$ cat src/rtl/ibex_lsu_split.sv
// Load/store unit sitting behind the EX stage. Misaligned word and halfword
// accesses go out as two aligned bus transactions, and the two read words
// are stitched back together before extension. Only one bus transaction is
// in flight at any time.
//
// state     | meaning
// ----------+---------------------------------------------------------
// IDLE      | no access in progress; a request is accepted here
// WAIT_GNT1 | first bus request raised, waiting for grant
// WAIT_RV1  | first request granted, waiting for its response
// WAIT_GNT2 | second (upper word) request raised, waiting for grant
// WAIT_RV2  | second request granted, waiting for its response
module ibex_lsu_split #(
  parameter int unsigned DataBusW = 32,
  parameter bit          SplitEn  = 1'b1
) (
  input  logic                clk_i,
  input  logic                rst_ni,
  input  logic                lsu_req_i,
  input  logic                lsu_we_i,
  input  logic [1:0]          lsu_type_i,
  input  logic                lsu_sign_ext_i,
  input  logic [DataBusW-1:0] lsu_wdata_i,
  input  logic [31:0]         adder_result_ex_i,
  output logic                data_req_o,
  input  logic                data_gnt_i,
  input  logic                data_rvalid_i,
  input  logic                data_err_i,
  output logic [31:0]         data_addr_o,
  output logic                data_we_o,
  output logic [3:0]          data_be_o,
  output logic [DataBusW-1:0] data_wdata_o,
  input  logic [DataBusW-1:0] data_rdata_i,
  output logic [DataBusW-1:0] lsu_rdata_o,
  output logic                lsu_resp_valid_o,
  output logic                lsu_err_o,
  output logic                busy_o
);

  typedef enum logic [2:0] {
    IDLE,
    WAIT_GNT1,
    WAIT_RV1,
    WAIT_GNT2,
    WAIT_RV2
  } state_e;

  // Access size as held internally; the reserved type code folds into word.
  localparam logic [1:0] SzWord = 2'b00;
  localparam logic [1:0] SzHalf = 2'b01;
  localparam logic [1:0] SzByte = 2'b10;

  state_e              state_q;
  logic [29:0]         addr_q;
  logic [1:0]          off_q;
  logic [1:0]          sz_q;
  logic                we_q;
  logic                sext_q;
  logic                split_q;
  logic                misal_q;
  logic                err_q;
  logic [DataBusW-1:0] wdata_q;
  logic [DataBusW-1:0] rdata_q;
  logic [DataBusW-1:0] rdata_hold_q;
  logic                err_hold_q;

  logic [1:0]          req_sz;
  logic [1:0]          req_off;
  logic                req_mis;
  logic                req_split;
  logic                req_mis_err;

  logic [2*DataBusW-1:0] rd_comb;
  logic [DataBusW-1:0]   rd_low;
  logic [DataBusW-1:0]   rd_ext;
  logic                  resp_fire;
  logic                  resp_err;
  logic [DataBusW-1:0]   resp_rdata;

  // Byte enables of the first (lower) word of an access.
  function automatic logic [3:0] be_part1(input logic [1:0] sz, input logic [1:0] off);
    logic [3:0] be;
    unique case (sz)
      SzHalf: begin
        unique case (off)
          2'd0:    be = 4'b0011;
          2'd1:    be = 4'b0110;
          2'd2:    be = 4'b1100;
          default: be = 4'b1000;
        endcase
      end
      SzByte:  be = 4'b0001 << off;
      default: be = 4'b1111 << off;
    endcase
    return be;
  endfunction

  // Byte enables of the upper word; only meaningful when the access splits.
  function automatic logic [3:0] be_part2(input logic [1:0] sz, input logic [1:0] off);
    logic [3:0] be;
    unique case (sz)
      SzHalf:  be = 4'b0001;
      SzByte:  be = 4'b0000;
      default: be = 4'b1111 >> (3'd4 - {1'b0, off});
    endcase
    return be;
  endfunction

  // Store data moved onto the byte lanes selected by the address offset.
  function automatic logic [31:0] rotl_lanes(input logic [31:0] d, input logic [1:0] off);
    logic [31:0] r;
    unique case (off)
      2'd0:    r = d;
      2'd1:    r = {d[23:0], d[31:24]};
      2'd2:    r = {d[15:0], d[31:16]};
      default: r = {d[7:0], d[31:8]};
    endcase
    return r;
  endfunction

  // Decode the live request: size, offset and whether it crosses a word.
  always_comb begin
    req_sz      = (lsu_type_i == 2'b11) ? SzWord : lsu_type_i;
    req_mis     = ((req_sz == SzWord) && (adder_result_ex_i[1:0] != 2'd0)) ||
                  ((req_sz == SzHalf) && (adder_result_ex_i[1:0] == 2'd3));
    req_split   = SplitEn && req_mis;
    // Without splitting, a misaligned access is issued as if aligned and
    // reported as an error when it completes.
    req_mis_err = !SplitEn && req_mis;
    req_off     = req_mis_err ? 2'd0 : adder_result_ex_i[1:0];
  end

  // Bus request side: live inputs in IDLE, captured values while waiting.
  always_comb begin
    data_req_o   = 1'b0;
    data_addr_o  = 32'h0;
    data_we_o    = 1'b0;
    data_be_o    = 4'b0000;
    data_wdata_o = '0;
    unique case (state_q)
      IDLE: begin
        if (lsu_req_i) begin
          data_req_o   = 1'b1;
          data_addr_o  = {adder_result_ex_i[31:2], 2'b00};
          data_we_o    = lsu_we_i;
          data_be_o    = be_part1(req_sz, req_off);
          data_wdata_o = rotl_lanes(lsu_wdata_i, req_off);
        end
      end
      WAIT_GNT1: begin
        data_req_o   = 1'b1;
        data_addr_o  = {addr_q, 2'b00};
        data_we_o    = we_q;
        data_be_o    = be_part1(sz_q, off_q);
        data_wdata_o = wdata_q;
      end
      WAIT_GNT2: begin
        data_req_o   = 1'b1;
        data_addr_o  = {addr_q + 30'd1, 2'b00};
        data_we_o    = we_q;
        data_be_o    = be_part2(sz_q, off_q);
        data_wdata_o = wdata_q;
      end
      default: begin
        data_req_o = 1'b0;
      end
    endcase
  end

  // Reassemble the (possibly two-word) load data and extend it.
  always_comb begin
    rd_comb = split_q ? {data_rdata_i, rdata_q} : {{DataBusW{1'b0}}, data_rdata_i};
    rd_low  = DataBusW'(rd_comb >> {off_q, 3'b000});
    unique case (sz_q)
      SzByte:  rd_ext = {{24{sext_q & rd_low[7]}}, rd_low[7:0]};
      SzHalf:  rd_ext = {{16{sext_q & rd_low[15]}}, rd_low[15:0]};
      default: rd_ext = rd_low;
    endcase
  end

  assign resp_fire  = data_rvalid_i &&
                      (((state_q == WAIT_RV1) && !split_q) || (state_q == WAIT_RV2));
  assign resp_err   = err_q | data_err_i | misal_q;
  assign resp_rdata = (we_q || resp_err) ? '0 : rd_ext;

  assign lsu_resp_valid_o = resp_fire;
  assign lsu_rdata_o      = resp_fire ? resp_rdata : rdata_hold_q;
  assign lsu_err_o        = resp_fire ? resp_err : err_hold_q;
  assign busy_o           = (state_q != IDLE);

  // Access sequencing and capture of the accepted request.
  always_ff @(posedge clk_i or negedge rst_ni) begin
    if (!rst_ni) begin
      state_q <= IDLE;
      addr_q  <= '0;
      off_q   <= '0;
      sz_q    <= '0;
      we_q    <= 1'b0;
      sext_q  <= 1'b0;
      split_q <= 1'b0;
      misal_q <= 1'b0;
      err_q   <= 1'b0;
      wdata_q <= '0;
      rdata_q <= '0;
    end else begin
      unique case (state_q)
        IDLE: begin
          if (lsu_req_i) begin
            addr_q  <= adder_result_ex_i[31:2];
            off_q   <= req_off;
            sz_q    <= req_sz;
            we_q    <= lsu_we_i;
            sext_q  <= lsu_sign_ext_i;
            split_q <= req_split;
            misal_q <= req_mis_err;
            err_q   <= 1'b0;
            wdata_q <= rotl_lanes(lsu_wdata_i, req_off);
            state_q <= data_gnt_i ? WAIT_RV1 : WAIT_GNT1;
          end
        end
        WAIT_GNT1: begin
          if (data_gnt_i) state_q <= WAIT_RV1;
        end
        WAIT_RV1: begin
          if (data_rvalid_i) begin
            if (split_q) begin
              // A failed lower half still completes the upper half.
              rdata_q <= data_rdata_i;
              err_q   <= err_q | data_err_i;
              state_q <= WAIT_GNT2;
            end else begin
              state_q <= IDLE;
            end
          end
        end
        WAIT_GNT2: begin
          if (data_gnt_i) state_q <= WAIT_RV2;
        end
        WAIT_RV2: begin
          if (data_rvalid_i) state_q <= IDLE;
        end
        default: state_q <= IDLE;
      endcase
    end
  end

  // Keep the last response visible until the next one replaces it.
  always_ff @(posedge clk_i or negedge rst_ni) begin
    if (!rst_ni) begin
      rdata_hold_q <= '0;
      err_hold_q   <= 1'b0;
    end else if (resp_fire) begin
      rdata_hold_q <= resp_rdata;
      err_hold_q   <= resp_err;
    end
  end

endmodule

$ cat config.mk
export PLATFORM = ihp-sg13g2
export DESIGN_NAME = ibex_lsu_split
export DESIGN_NICKNAME = d
export VERILOG_FILES = /design/src/rtl/ibex_lsu_split.sv
export SDC_FILE = /design/constraint.sdc
export NUM_CORES = 1
export LEC_CHECK = 0
export BUFFER_PORTS_ARGS = -buffer_cell sg13g2_buf_1
export CAP_MARGIN = 20
export CORE_MARGIN = 22
export CORE_UTILIZATION = 51
export DETAILED_ROUTE_END_ITERATION = 8
export PLACE_DENSITY = 0.79
export REMOVE_ABC_BUFFERS = 1
export SYNTH_ARGS = -nofsm -noshare
export SYNTH_HDL_FRONTEND = slang
export SYNTH_SLANG_ARGS = --single-unit
$ cat constraint.sdc
create_clock -name clk_i -period 1.1 [get_ports clk_i]
set_clock_uncertainty 0.15 [all_clocks]
set_input_delay 0.11 -clock clk_i [delete_from_list [all_inputs] [get_ports clk_i]]
set_output_delay 0.11 -clock clk_i [all_outputs]
set_load 0.03 [all_outputs]
$ cat ihp-sg13g2_excerpts/config.mk
# From ihp-sg13g2/config.mk (excerpt)
# The design's config.mk overrides what is set with ?=.
export DONT_USE_CELLS += \
sg13g2_lgcp_1 \
sg13g2_sighold \
sg13g2_slgcp_1 \
sg13g2_dfrbp_2
export CORE_MARGIN ?= 17.5
export PLACE_DENSITY ?= 0.65
export MIN_ROUTING_LAYER    ?= Metal2
export MAX_ROUTING_LAYER    ?= Metal5
$ cat ihp-sg13g2_excerpts/tech.lef
# From ihp-sg13g2/lef/sg13g2_tech.lef (excerpt)
LAYER Metal2
  TYPE ROUTING ;
  DIRECTION VERTICAL ;
  PITCH 0.48 ;
  WIDTH 0.20 ;
END Metal2
LAYER Metal3
  TYPE ROUTING ;
  DIRECTION HORIZONTAL ;
  PITCH 0.42 ;
  WIDTH 0.20 ;
END Metal3
LAYER Metal4
  TYPE ROUTING ;
  DIRECTION VERTICAL ;
  PITCH 0.48 ;
  WIDTH 0.20 ;
END Metal4
LAYER Metal5
  TYPE ROUTING ;
  DIRECTION HORIZONTAL ;
  PITCH 0.42 ;
  WIDTH 0.20 ;
END Metal5
# From ihp-sg13g2/lef/sg13g2_stdcell.lef (excerpt)
SITE CoreSite
  CLASS CORE ;
  SIZE 0.48 BY 3.78 ;
END CoreSite
$ cat ihp-sg13g2_excerpts/setRC.tcl
# From ihp-sg13g2/setRC.tcl (excerpt)
# Resistance in kohm and capacitance in pF, per um of wire. Final timing uses extracted values instead.
set_layer_rc -layer Metal2 -resistance 2.53519E-03 -capacitance 1.69121E-04
set_layer_rc -layer Metal3 -resistance 1.54329E-03 -capacitance 1.82832E-04
set_layer_rc -layer Metal4 -resistance 6.31424E-04 -capacitance 1.66454E-04
set_layer_rc -layer Metal5 -resistance 6.84051E-04 -capacitance 8.57431E-05
set_wire_rc -signal -resistance 2.07259E-03 -capacitance 1.73072E-04
set_wire_rc -clock -resistance 2.48603E-03 -capacitance 1.44812E-04
$ cat ihp-sg13g2_excerpts/cells.lib
/* Excerpt of the cell library that the flow read, with its values unchanged. It holds, for a
   selection of cell families, the type with the most total area after synthesis of run 1. It also
   covers part of the worst setup path after layout of run 1. Some of that path's arcs have their
   delay table, in full. Of an arc's conditions, only those that set its delay on the path are kept.
   Further tables are examples, with their first few index points only. Other cells, attributes and
   tables are omitted. */
/* ihp-sg13g2/lib/sg13g2_stdcell_typ_1p20V_25C.lib */
library (sg13g2_stdcell_typ_1p20V_25C) {
  delay_model : table_lookup;
  capacitive_load_unit (1,pf);
  leakage_power_unit : "1pW";
  time_unit : "1ns";
  voltage_unit : "1V";
  nom_temperature : 25;
  nom_voltage : 1.2;
  operating_conditions (sg13g2_stdcell_typ_1p20V_25C) {
    process : 1;
    temperature : 25;
    voltage : 1.2;
  }
  lu_table_template (TIMING_DELAY_7x7ds1) {
    variable_1 : input_net_transition;
    variable_2 : total_output_net_capacitance;
  }
  power_lut_template (passive_POWER_7x1ds1) {
    variable_1 : input_transition_time;
  }
  cell (sg13g2_buf_4) {
    area : 14.5152;
    pin (X) {
      direction : "output";
      function : "A";
      timing () {
        related_pin : "A";
        timing_sense : positive_unate;
        timing_type : combinational;
        cell_rise (TIMING_DELAY_7x7ds1) {
          index_1 ("0.0186, 0.0966, 0.174, 0.3294, 0.6408, 1.263, 2.5074");
          index_2 ("0.001, 0.0936, 0.156, 0.2592, 0.432, 0.72, 1.2");
          values ( \
            "0.0708627, 0.146472, 0.190494, 0.262318, 0.382614, 0.582578, 0.915767", \
            "0.112562, 0.189354, 0.233147, 0.305124, 0.425221, 0.625319, 0.958699", \
            "0.142069, 0.221334, 0.264958, 0.336668, 0.456993, 0.657009, 0.989728", \
            "0.186016, 0.270647, 0.313167, 0.384914, 0.504516, 0.704125, 1.03711", \
            "0.250398, 0.343617, 0.387176, 0.458528, 0.576566, 0.774763, 1.10751", \
            "0.343592, 0.452729, 0.497676, 0.567669, 0.685707, 0.882699, 1.21466", \
            "0.476174, 0.609273, 0.659483, 0.731131, 0.84833, 1.04444, 1.3752" \
          );
        }
      }
    }
    pin (A) {
      direction : "input";
      capacitance : 0.00370215;
    }
  }
  cell (sg13g2_dfrbpq_1) {
    area : 48.9888;
    cell_leakage_power : 510.516;
    pin (Q) {
      direction : "output";
      function : "IQ";
    }
    pin (CLK) {
      direction : "input";
      capacitance : 0.00276968;
      internal_power () {
        rise_power (passive_POWER_7x1ds1) {
          index_1 ("0.0186, 0.0966");
          values ( \
            "0.0110468, 0.0106605" \
          );
        }
      }
    }
    pin (D) {
      direction : "input";
      capacitance : 0.00141962;
    }
    pin (RESET_B) {
      direction : "input";
      capacitance : 0.00508666;
    }
    ff (IQ,IQN) {
      clear : "RESET_B'";
      clocked_on : "CLK";
      next_state : "D";
    }
  }
  cell (sg13g2_mux4_1) {
    area : 38.1024;
    cell_leakage_power : 464.975;
    pin (X) {
      direction : "output";
      function : "(A0*(!S0*!S1))+(A1*(S0*!S1))+(A2*(!S0*S1))+(A3*(S0*S1))";
    }
    pin (A0) {
      direction : "input";
      capacitance : 0.0027824;
    }
    pin (A1) {
      direction : "input";
      capacitance : 0.00275974;
    }
    pin (A2) {
      direction : "input";
      capacitance : 0.00278105;
    }
    pin (A3) {
      direction : "input";
      capacitance : 0.00284281;
    }
    pin (S0) {
      direction : "input";
      capacitance : 0.00824878;
    }
    pin (S1) {
      direction : "input";
      capacitance : 0.00501805;
    }
  }
  cell (sg13g2_nand2_1) {
    area : 7.2576;
    cell_leakage_power : 81.2456;
    pin (Y) {
      direction : "output";
      function : "!(A*B)";
    }
    pin (A) {
      direction : "input";
      capacitance : 0.00288593;
    }
    pin (B) {
      direction : "input";
      capacitance : 0.00297812;
    }
  }
  cell (sg13g2_nand4_1) {
    area : 10.8864;
    pin (Y) {
      direction : "output";
      function : "!(A*B*C*D)";
      timing () {
        related_pin : "C";
        timing_sense : negative_unate;
        timing_type : combinational;
        cell_fall (TIMING_DELAY_7x7ds1) {
          index_1 ("0.0186, 0.0966, 0.174, 0.3294, 0.6408, 1.263, 2.5074");
          index_2 ("0.001, 0.0234, 0.039, 0.0648, 0.108, 0.18, 0.3");
          values ( \
            "0.0791897, 0.257114, 0.379621, 0.581898, 0.920276, 1.48483, 2.42468", \
            "0.10484, 0.287102, 0.410026, 0.612881, 0.951772, 1.51633, 2.45636", \
            "0.122763, 0.31317, 0.436788, 0.639716, 0.978718, 1.5433, 2.48382", \
            "0.149237, 0.359991, 0.487556, 0.692292, 1.03187, 1.59691, 2.53813", \
            "0.184844, 0.43981, 0.57861, 0.793643, 1.13878, 1.70466, 2.64554", \
            "0.231357, 0.56474, 0.728882, 0.968928, 1.3381, 1.91894, 2.86522", \
            "0.305536, 0.750595, 0.96008, 1.24848, 1.67121, 2.30329, 3.28792" \
          );
        }
      }
    }
    pin (A) {
      direction : "input";
      capacitance : 0.00287103;
    }
    pin (B) {
      direction : "input";
      capacitance : 0.00301034;
    }
    pin (C) {
      direction : "input";
      capacitance : 0.00302907;
    }
    pin (D) {
      direction : "input";
      capacitance : 0.00299934;
    }
  }
  cell (sg13g2_o21ai_1) {
    area : 9.072;
    cell_leakage_power : 126.64;
    pin (Y) {
      direction : "output";
      function : "!((A1+A2)*B1)";
    }
    pin (A1) {
      direction : "input";
      capacitance : 0.00337155;
    }
    pin (A2) {
      direction : "input";
      capacitance : 0.0033406;
    }
    pin (B1) {
      direction : "input";
      capacitance : 0.00320963;
    }
  }
  cell (sg13g2_xnor2_1) {
    area : 14.5152;
    pin (Y) {
      direction : "output";
      function : "!(A^B)";
      timing () {
        related_pin : "B";
        timing_sense : positive_unate;
        timing_type : combinational;
        when : "A";
        cell_fall (TIMING_DELAY_7x7ds1) {
          index_1 ("0.0186, 0.0966, 0.174, 0.3294, 0.6408, 1.263, 2.5074");
          index_2 ("0.001, 0.0234, 0.039, 0.0648, 0.108, 0.18, 0.3");
          values ( \
            "0.0719399, 0.16319, 0.226812, 0.332832, 0.510714, 0.807499, 1.30246", \
            "0.103958, 0.197621, 0.261463, 0.36738, 0.544958, 0.841922, 1.3369", \
            "0.124748, 0.219568, 0.283388, 0.389361, 0.566959, 0.863857, 1.35867", \
            "0.154555, 0.252014, 0.315671, 0.421833, 0.598694, 0.895938, 1.39053", \
            "0.19492, 0.296388, 0.360298, 0.466335, 0.643191, 0.939194, 1.43381", \
            "0.244924, 0.354675, 0.419307, 0.524735, 0.701758, 0.997893, 1.49123", \
            "0.304219, 0.432399, 0.497355, 0.60497, 0.782212, 1.07803, 1.5721" \
          );
        }
      }
    }
    pin (A) {
      direction : "input";
      capacitance : 0.00562179;
    }
    pin (B) {
      direction : "input";
      capacitance : 0.00508831;
    }
  }
}
# The excerpt's cells in the synthesized netlist of run 1
# synth_cell_usage
cell	count	total_area_um2
dfrbpq_1	138	6760.5
mux4_1	48	1828.9
o21ai_1	170	1542.2
nand2_1	134	972.5
xnor2_1	29	420.9
nand4_1	17	185.1
buf_4	11	159.7
other types (28)	408	4269.7
total	955	16139.5

# Slew, load and delay along the final worst setup path of run 1
# Extracted parasitics: loads include the wires, and delays are computed at the effective capacitance, not at the whole load.
# layout_path_start
path_type	reg-to-output
launch_clock_arrival_ns	0.3832
# layout_path_arcs
cell	arc	edge_in_out	input_wire_delay_ns	input_slew_ns	load_pF	arc_delay_ns
dfrbpq_1	CLK->Q	rise->rise	0.0000	0.0247	0.0178	0.2082
nand4_1	C->Y	rise->fall	0.0004	0.0803	0.0091	0.1651
buf_4	A->X	fall->fall	0.0001	0.1354	0.0255	0.1296
buf_2	A->X	fall->fall	0.0002	0.0369	0.0176	0.0917
nor4_2	C->Y	fall->rise	0.0006	0.0392	0.0188	0.2050
nand3_1	C->Y	rise->fall	0.0006	0.2130	0.0165	0.2134
xnor2_1	B->Y	fall->fall	0.0004	0.1697	0.0212	0.2090
o21ai_1	A1->Y	fall->rise	0.0006	0.1490	0.0131	0.1982
buf_4	A->X	rise->rise	0.0003	0.1660	0.0396	0.1713
# layout_capture
arrival_ns	1.9792
required_time_ns	0.8400
setup_slack_ns	-1.1392

==> out/results.tsv, run 1 <==
metric	value	unit
status	finished with violations	
violations	max-fanout violations, negative setup slack	
drv_fanout	1	
grt.overflow.total	0	
r2r_start	split_q	
min_to	wdata_q[31]	
place_congestion	0.553	
hold_depth	4	
clkTransAtPathRegs	0.03	ns
avgSynthCellArea	16.9	sq um
routed_wirelength	70700	um
num_tap_cells	0	
rows	46	
setup_violations	240	
timing.final.ws_setup	-1.14	ns
path_max_fanout	4	
tightest_slew	0.278	ns
syn_to_final_growth	63.9	%
dp_hpwl	33200	um
fin_crit_sh	204	%
root_buffer	buf_8	
synth_cells	955	
fin_nets	1804	
wl_per_cell	41.4	um
ir_drop	22.7	mV
hold_start	lsu_wdata_i[15]	
drc_errors	0	
ys_types	35	
h-tree-depth	5	
powerDensity	1340	mW/mm^2
insertion_delay	0.39	ns
synth-seq-cells	138	
cts_tree	done	
r2r_setup_slack	-1.02	ns
die_w	222	um
postPlaceCellArea	0.0209	sq mm
max_cap_viol_count	0	
die_area	0.0492	sq mm
drv_slew	0	
worst_ep_arrival_time	1.98	ns
grtUsageTotal	16.3	%
coreArea	0.0309	sq mm
io_pins	211	
viasPerCell	7.47	
slew-limit-headroom	88.9	%
synth.cell_area	0.0161	sq mm
start_util	52.3	%
cp.required	0.84	ns
vias	12750	
yosysWarnings	1	
drt_iter0_drc	1905	
ys_dominant_reg_cell	dfrbpq_1	
seq_area_frac_synth	41.9	%
fin_crit	2.24	ns
clock_sinks	138	
diodes	0	
die_height	222	um
r2r_cells	16	
p_leak	631	nW
drive_gt1_share	27.2	%
worstSetupStartpointType	flop	
clockBufferDepth	3	
dp_slack	-0.437	ns
io_buffers	208	
crit_type	flop to primary output	
fmax	447	MHz
r2r_end	rdata_hold_q[30]	
grt_first_pass_wirelength	89600	um
grt_max_degree	17	
rsz0062_at_grt	true	
hold_viol	0	
end_kind	primary output	
grt_antenna_before_repair	0	
hp-class	primary input to flop	
firstDrtPassIters	6	
fin_area	0.0265	sq mm
ant_nets	0	
grt_pass1_vias	11497	
numCtsBuffers	49	
startpoint	addr_q[1]	
[metal layers]
layer   wire length [um]  GRT usage (%)  vias up
Metal2             30100           43.3     5961
Metal3             24100           19.9     1675
Metal1                 -              -     5045
Metal4             16200           5.50       69
Metal5               237              0        -
[logic make-up (layout without fill, tap and decap cells)]
kind of cell	after synthesis	after routing	share of synthesized area, %
XOR/XNOR	29	29	2.61
AO/OA/AOI/OAI	237	237	13.9
multiplexers	126	126	20.1
other	1	2	0.0450
AND/OR/NAND/NOR	272	272	14.3
flip-flops	138	138	41.9
buffers and inverters	152	902	7.19
[flip-flops by register name, summed over array words and instances, names as in the netlist]
| register | count |
|---|---|
| addr_q | 30 |
| err_hold_q | 1 |
| err_q | 1 |
| off_q | 2 |
| rdata_hold_q | 32 |
| rdata_q | 32 |
| sext_q | 1 |
| split_q | 1 |
| state_q | 3 |
| sz_q | 2 |
| wdata_q | 32 |
| we_q | 1 |
[worst max path at each step]
stage / endpoint / slack (ns) / cells past startpoint
after global routing: data_addr_o[13] / -1.23 / 8
final: data_addr_o[13] / -1.14 / 8
after detailed placement: lsu_rdata_o[23] / -0.44 / 8
after floorplan: rdata_hold_q[16] / -1.54 / 5
after global placement: data_addr_o[27] / -0.38 / 9
after CTS: data_addr_o[13] / -0.79 / 8
[cells in the final DEF, fill, tap and decap left out, types with 29 or more instances in the layout]
| master | n |
|---|---|
| a22oi_1 | 37 |
| nand2_1 | 53 |
| buf_1 | 411 |
| xnor2_1 | 29 |
| dlygate4sd3_1 | 71 |
| mux4_1 | 48 |
| inv_1 | 78 |
| buf_2 | 132 |
| o21ai_1 | 170 |
| mux2_1 | 77 |
| buf_4 | 34 |
| buf_8 | 142 |
| nand2_2 | 82 |
| dfrbpq_1 | 129 |
| buf_16 | 31 |
| nand3_1 | 36 |
[worst max-delay path, stage by stage, from the launching register on]
cell	delay [ns]
dfrbpq_1	0.21
nand4_1	0.17
buf_4	0.13
buf_2	0.09
nor4_2	0.20
nand3_1	0.21
xnor2_1	0.21
o21ai_1	0.20
buf_4	0.17
[layout make-up]
cell class,instances,area (sq um)
Tie cell,2,14.5
Clock inverter,10,54.4
Clock buffer,49,1500
Inverter,71,396
Timing Repair Buffer,772,9080
Multi-Input combinational cell,664,8620
Sequential cell,138,6780
Fill cell,790,4430
[through the flow]
stage          setup TNS [ns]  std cells  total power, W  util [%]  hold slack (ns)
2_1_floorplan         -314.74        875          0.0180         -           0.0556
3_3_place_gp           -60.52       1470          0.0228      67.8            0.130
3_5_place_dp           -68.46       1470          0.0232      67.8            0.136
4_1_cts               -100.57       1678          0.0321      83.6          -0.0501
5_1_grt               -153.88       1706          0.0363      85.7         -0.00857
6_report              -135.03       1706          0.0354      85.7          0.00885
[what timing repair did]
| item | in CTS | in global routing |
|---|---|---|
| pin swaps | 79 | 60 |
| setup buffers | 81 | 45 |
| endpoints found under the setup margin | 238 | 240 |
| gates resized for setup | 306 | 82 |
| hold endpoints to repair | 92 | 0 |
| hold buffers | 71 | 0 |
[power breakdown]
part	internal (W)	total, W	switching [W]
Clock	0.00434	0.00652	0.00217
Sequential	0.00992	0.0110	0.00106
Combinational	0.00821	0.0179	0.00968
[cell usage after synthesis (all sizes together), types with 3 or more instances]
cell	n	share of area, %
a21o	4	0.31
a21oi	25	1.4
a22oi	37	2.5
and2	14	0.79
and4	3	0.27
buf	81	4.7
dfrbpq	138	42
inv	71	2.5
mux2	78	8.8
mux4	48	11
nand2	135	6.1
nand2b	14	0.79
nand3	36	2.0
nand4	17	1.1
nor2	24	1.1
nor2b	9	0.53
nor3	11	0.75
nor4	4	0.40
o21ai	170	9.6
xnor2	29	2.6
(Power assumes the default switching activity.)
==> run 2: changes to the inputs <==
Settings changed: CORE_UTILIZATION 51 to 59, PLACE_DENSITY 0.79 to 0.86, RECOVER_POWER set to 100.
Clock period 1.1 ns to 2.7 ns, I/O delays scaled along.
==> run 2 against run 1 <==
  * The flow finishes with violations (max-fanout violations)
  * Sequential power shrank 60%
  * Via count down 30%
  * Global-route usage is 4.3 points lower
  * Die area down 11%
  * Combinational power is 76% lower
  * Design area down 24%
  * Clock power is 61% lower
  * Worst setup slack better by 1.3 ns
  * Sequential share of layout area rose by 7.8 points
==> out/results.tsv, run 2 (synthesized netlist as in run 1, its figures left out) <==
metric	value	unit
status	finished with violations	
violations	max-fanout violations	
grt_max_degree	17	
r2r_cells	8	
fin_util	75.4	%
grt_antenna_before_repair	0	
drv_fanout	1	
top_regs	rdata_hold_q: 32 flops, rdata_q: 32 flops, wdata_q: 32 flops	
wl_metal4	2890	um
setup_violations	0	
powerDensity	552	mW/mm^2
p_leak	589	nW
grtUsageTotal	12.0	%
die_area	0.0438	sq mm
fillers	1046	
path_max_fanout	8	
tightest_slew	0.498	ns
slowest_stage	dfrbpq_1	
fmax	389	MHz
dp_slack	0.628	ns
h-tree-depth	5	
path_delay_family	buffers and inverters	
r2r_start	off_q[0]	
grt_pass1_vias	8598	
postCtsSetupBuffers	0	
viasPerCell	6.72	
grt-busiest-layer	Metal2	
dp.cells	1206	
final_cell_mix	buf_1 (323), o21ai_1 (170), dfrbpq_1 (138)	
hold-worst-slack	0.00839	ns
wl_per_cell	30.4	um
rsz0062_at_grt	false	
hold_start	data_rdata_i[11]	
die_height	209	um
numCtsBuffers	49	
num_tap_cells	0	
slew-limit-headroom	80.2	%
drv_slew	0	
drive_gt1_share	5.08	%
io_pins	211	
start_util	60.1	%
cp.required	2.28	ns
drc_errors	0	
rows	43	
fin_crit_sh	95.2	%
worst-path-buf-inv	4	
worst_ep_arrival_time	2.15	ns
firstDrtPassIters	4	
clockBufferDepth	3	
stdcell_count	1319	
wirelength_metal2	21100	um
grt_first_pass_wirelength	61200	um
cpMostUsedCell	buf_1	
hold_depth	2	
place_congestion	0.586	
hp-class	primary input to flop	
ir_drop	17.0	mV
metal2_usage	32.3	%
ant_nets	0	
syn_to_final_growth	25.3	%
r2r_setup_slack	0.79	ns
dp_hpwl	28800	um
layout_commonest_cell	buf_1	
hold_viol	0	
end_kind	primary output	
clkTransAtPathRegs	0.03	ns
dr_wl_metal3	16200	um
cts_tree	done	
power.total	0.0112	W
vias	8864	
coreArea	0.0268	sq mm
grt_util_metal4	0.833	%
max_stage_delay	0.26	ns
r2r_end	rdata_hold_q[10]	
max_cap_viol_count	0	
min_to	rdata_q[11]	
crit_chain	buf_1 -> buf_1 -> buf_1 -> mux2_1 -> a22oi_1 -> o21ai_1 -> nand3_1 -> nand3_1 -> buf_1	
fin_nets	1417	
grt_use_metal3	16.7	%
timing.final.ws_setup	0.129	ns
insertion_delay	0.37	ns
root_buffer	buf_8	
clock_sinks	138	
worstSetupStartpointType	flop	
drt_iter0_drc	747	
grt.overflow.total	0	
diodes	0	
crit_type	flop to primary output	
die_w	209	um
routed_wirelength	40200	um
io_buffers	208	
fin_crit	2.57	ns
[run 2: changes by cell type in the layout (fill, tap and decap cells not counted), sizes merged]
cell	change
dlygate4sd3	-17
buf	-370
[run 2: timing repair]
| action | CTS | global route |
|---|---|---|
| gates resized for setup | 0 | 2 |
| hold buffers | 53 | 1 |
| setup endpoints to repair | 0 | 2 |
| endpoints found under the hold margin | 53 | 1 |
[run 2: where the power goes]
group          internal [W]  total, W  switching, W
Clock               0.00177   0.00253      0.000769
Combinational       0.00164   0.00425       0.00261
Sequential          0.00403   0.00439      0.000357
Total               0.00744    0.0112       0.00373
[run 2: how the worst max path moves through the flow]
stage               start          endpoint  slack, ns  cells after the start
2_1_floorplan  state_q[1]   data_addr_o[31]      -0.04                      4
3_3_place_gp    lsu_req_i  data_wdata_o[15]       0.64                      9
3_5_place_dp     off_q[0]   lsu_rdata_o[26]       0.63                      8
4_1_cts        state_q[1]  data_wdata_o[15]       0.16                      9
5_1_grt        state_q[1]  data_wdata_o[15]      0.002                      9
6_report         off_q[0]   lsu_rdata_o[10]       0.13                      9
[run 2: per-layer routing]
metal,vias to the layer above,part of all wire (%)
Metal3,468,40
Metal1,4252,-
Metal2,4144,52
Metal4,0,7.2
Metal5,-,0
[run 2: final cells by class]
class / count / area [sq um] / share of cell area, %
tie cells: 2 / 14.5 / 0.0717
inverters: 71 / 394 / 1.95
clock buffers: 49 / 1500 / 7.43
flip-flops and latches: 138 / 6760 / 33.4
repair buffers: 385 / 3310 / 16.4
multi-input cells: 664 / 8200 / 40.5
clock inverters: 10 / 54.4 / 0.269
[run 2: metrics by stage]
stage	TNS (ns)	area, sq um
after floorplan	-1.04	15400
after global placement	0	17800
after detailed placement	0	17800
after CTS	0	20200
after global routing	0	20200
final	0	20200
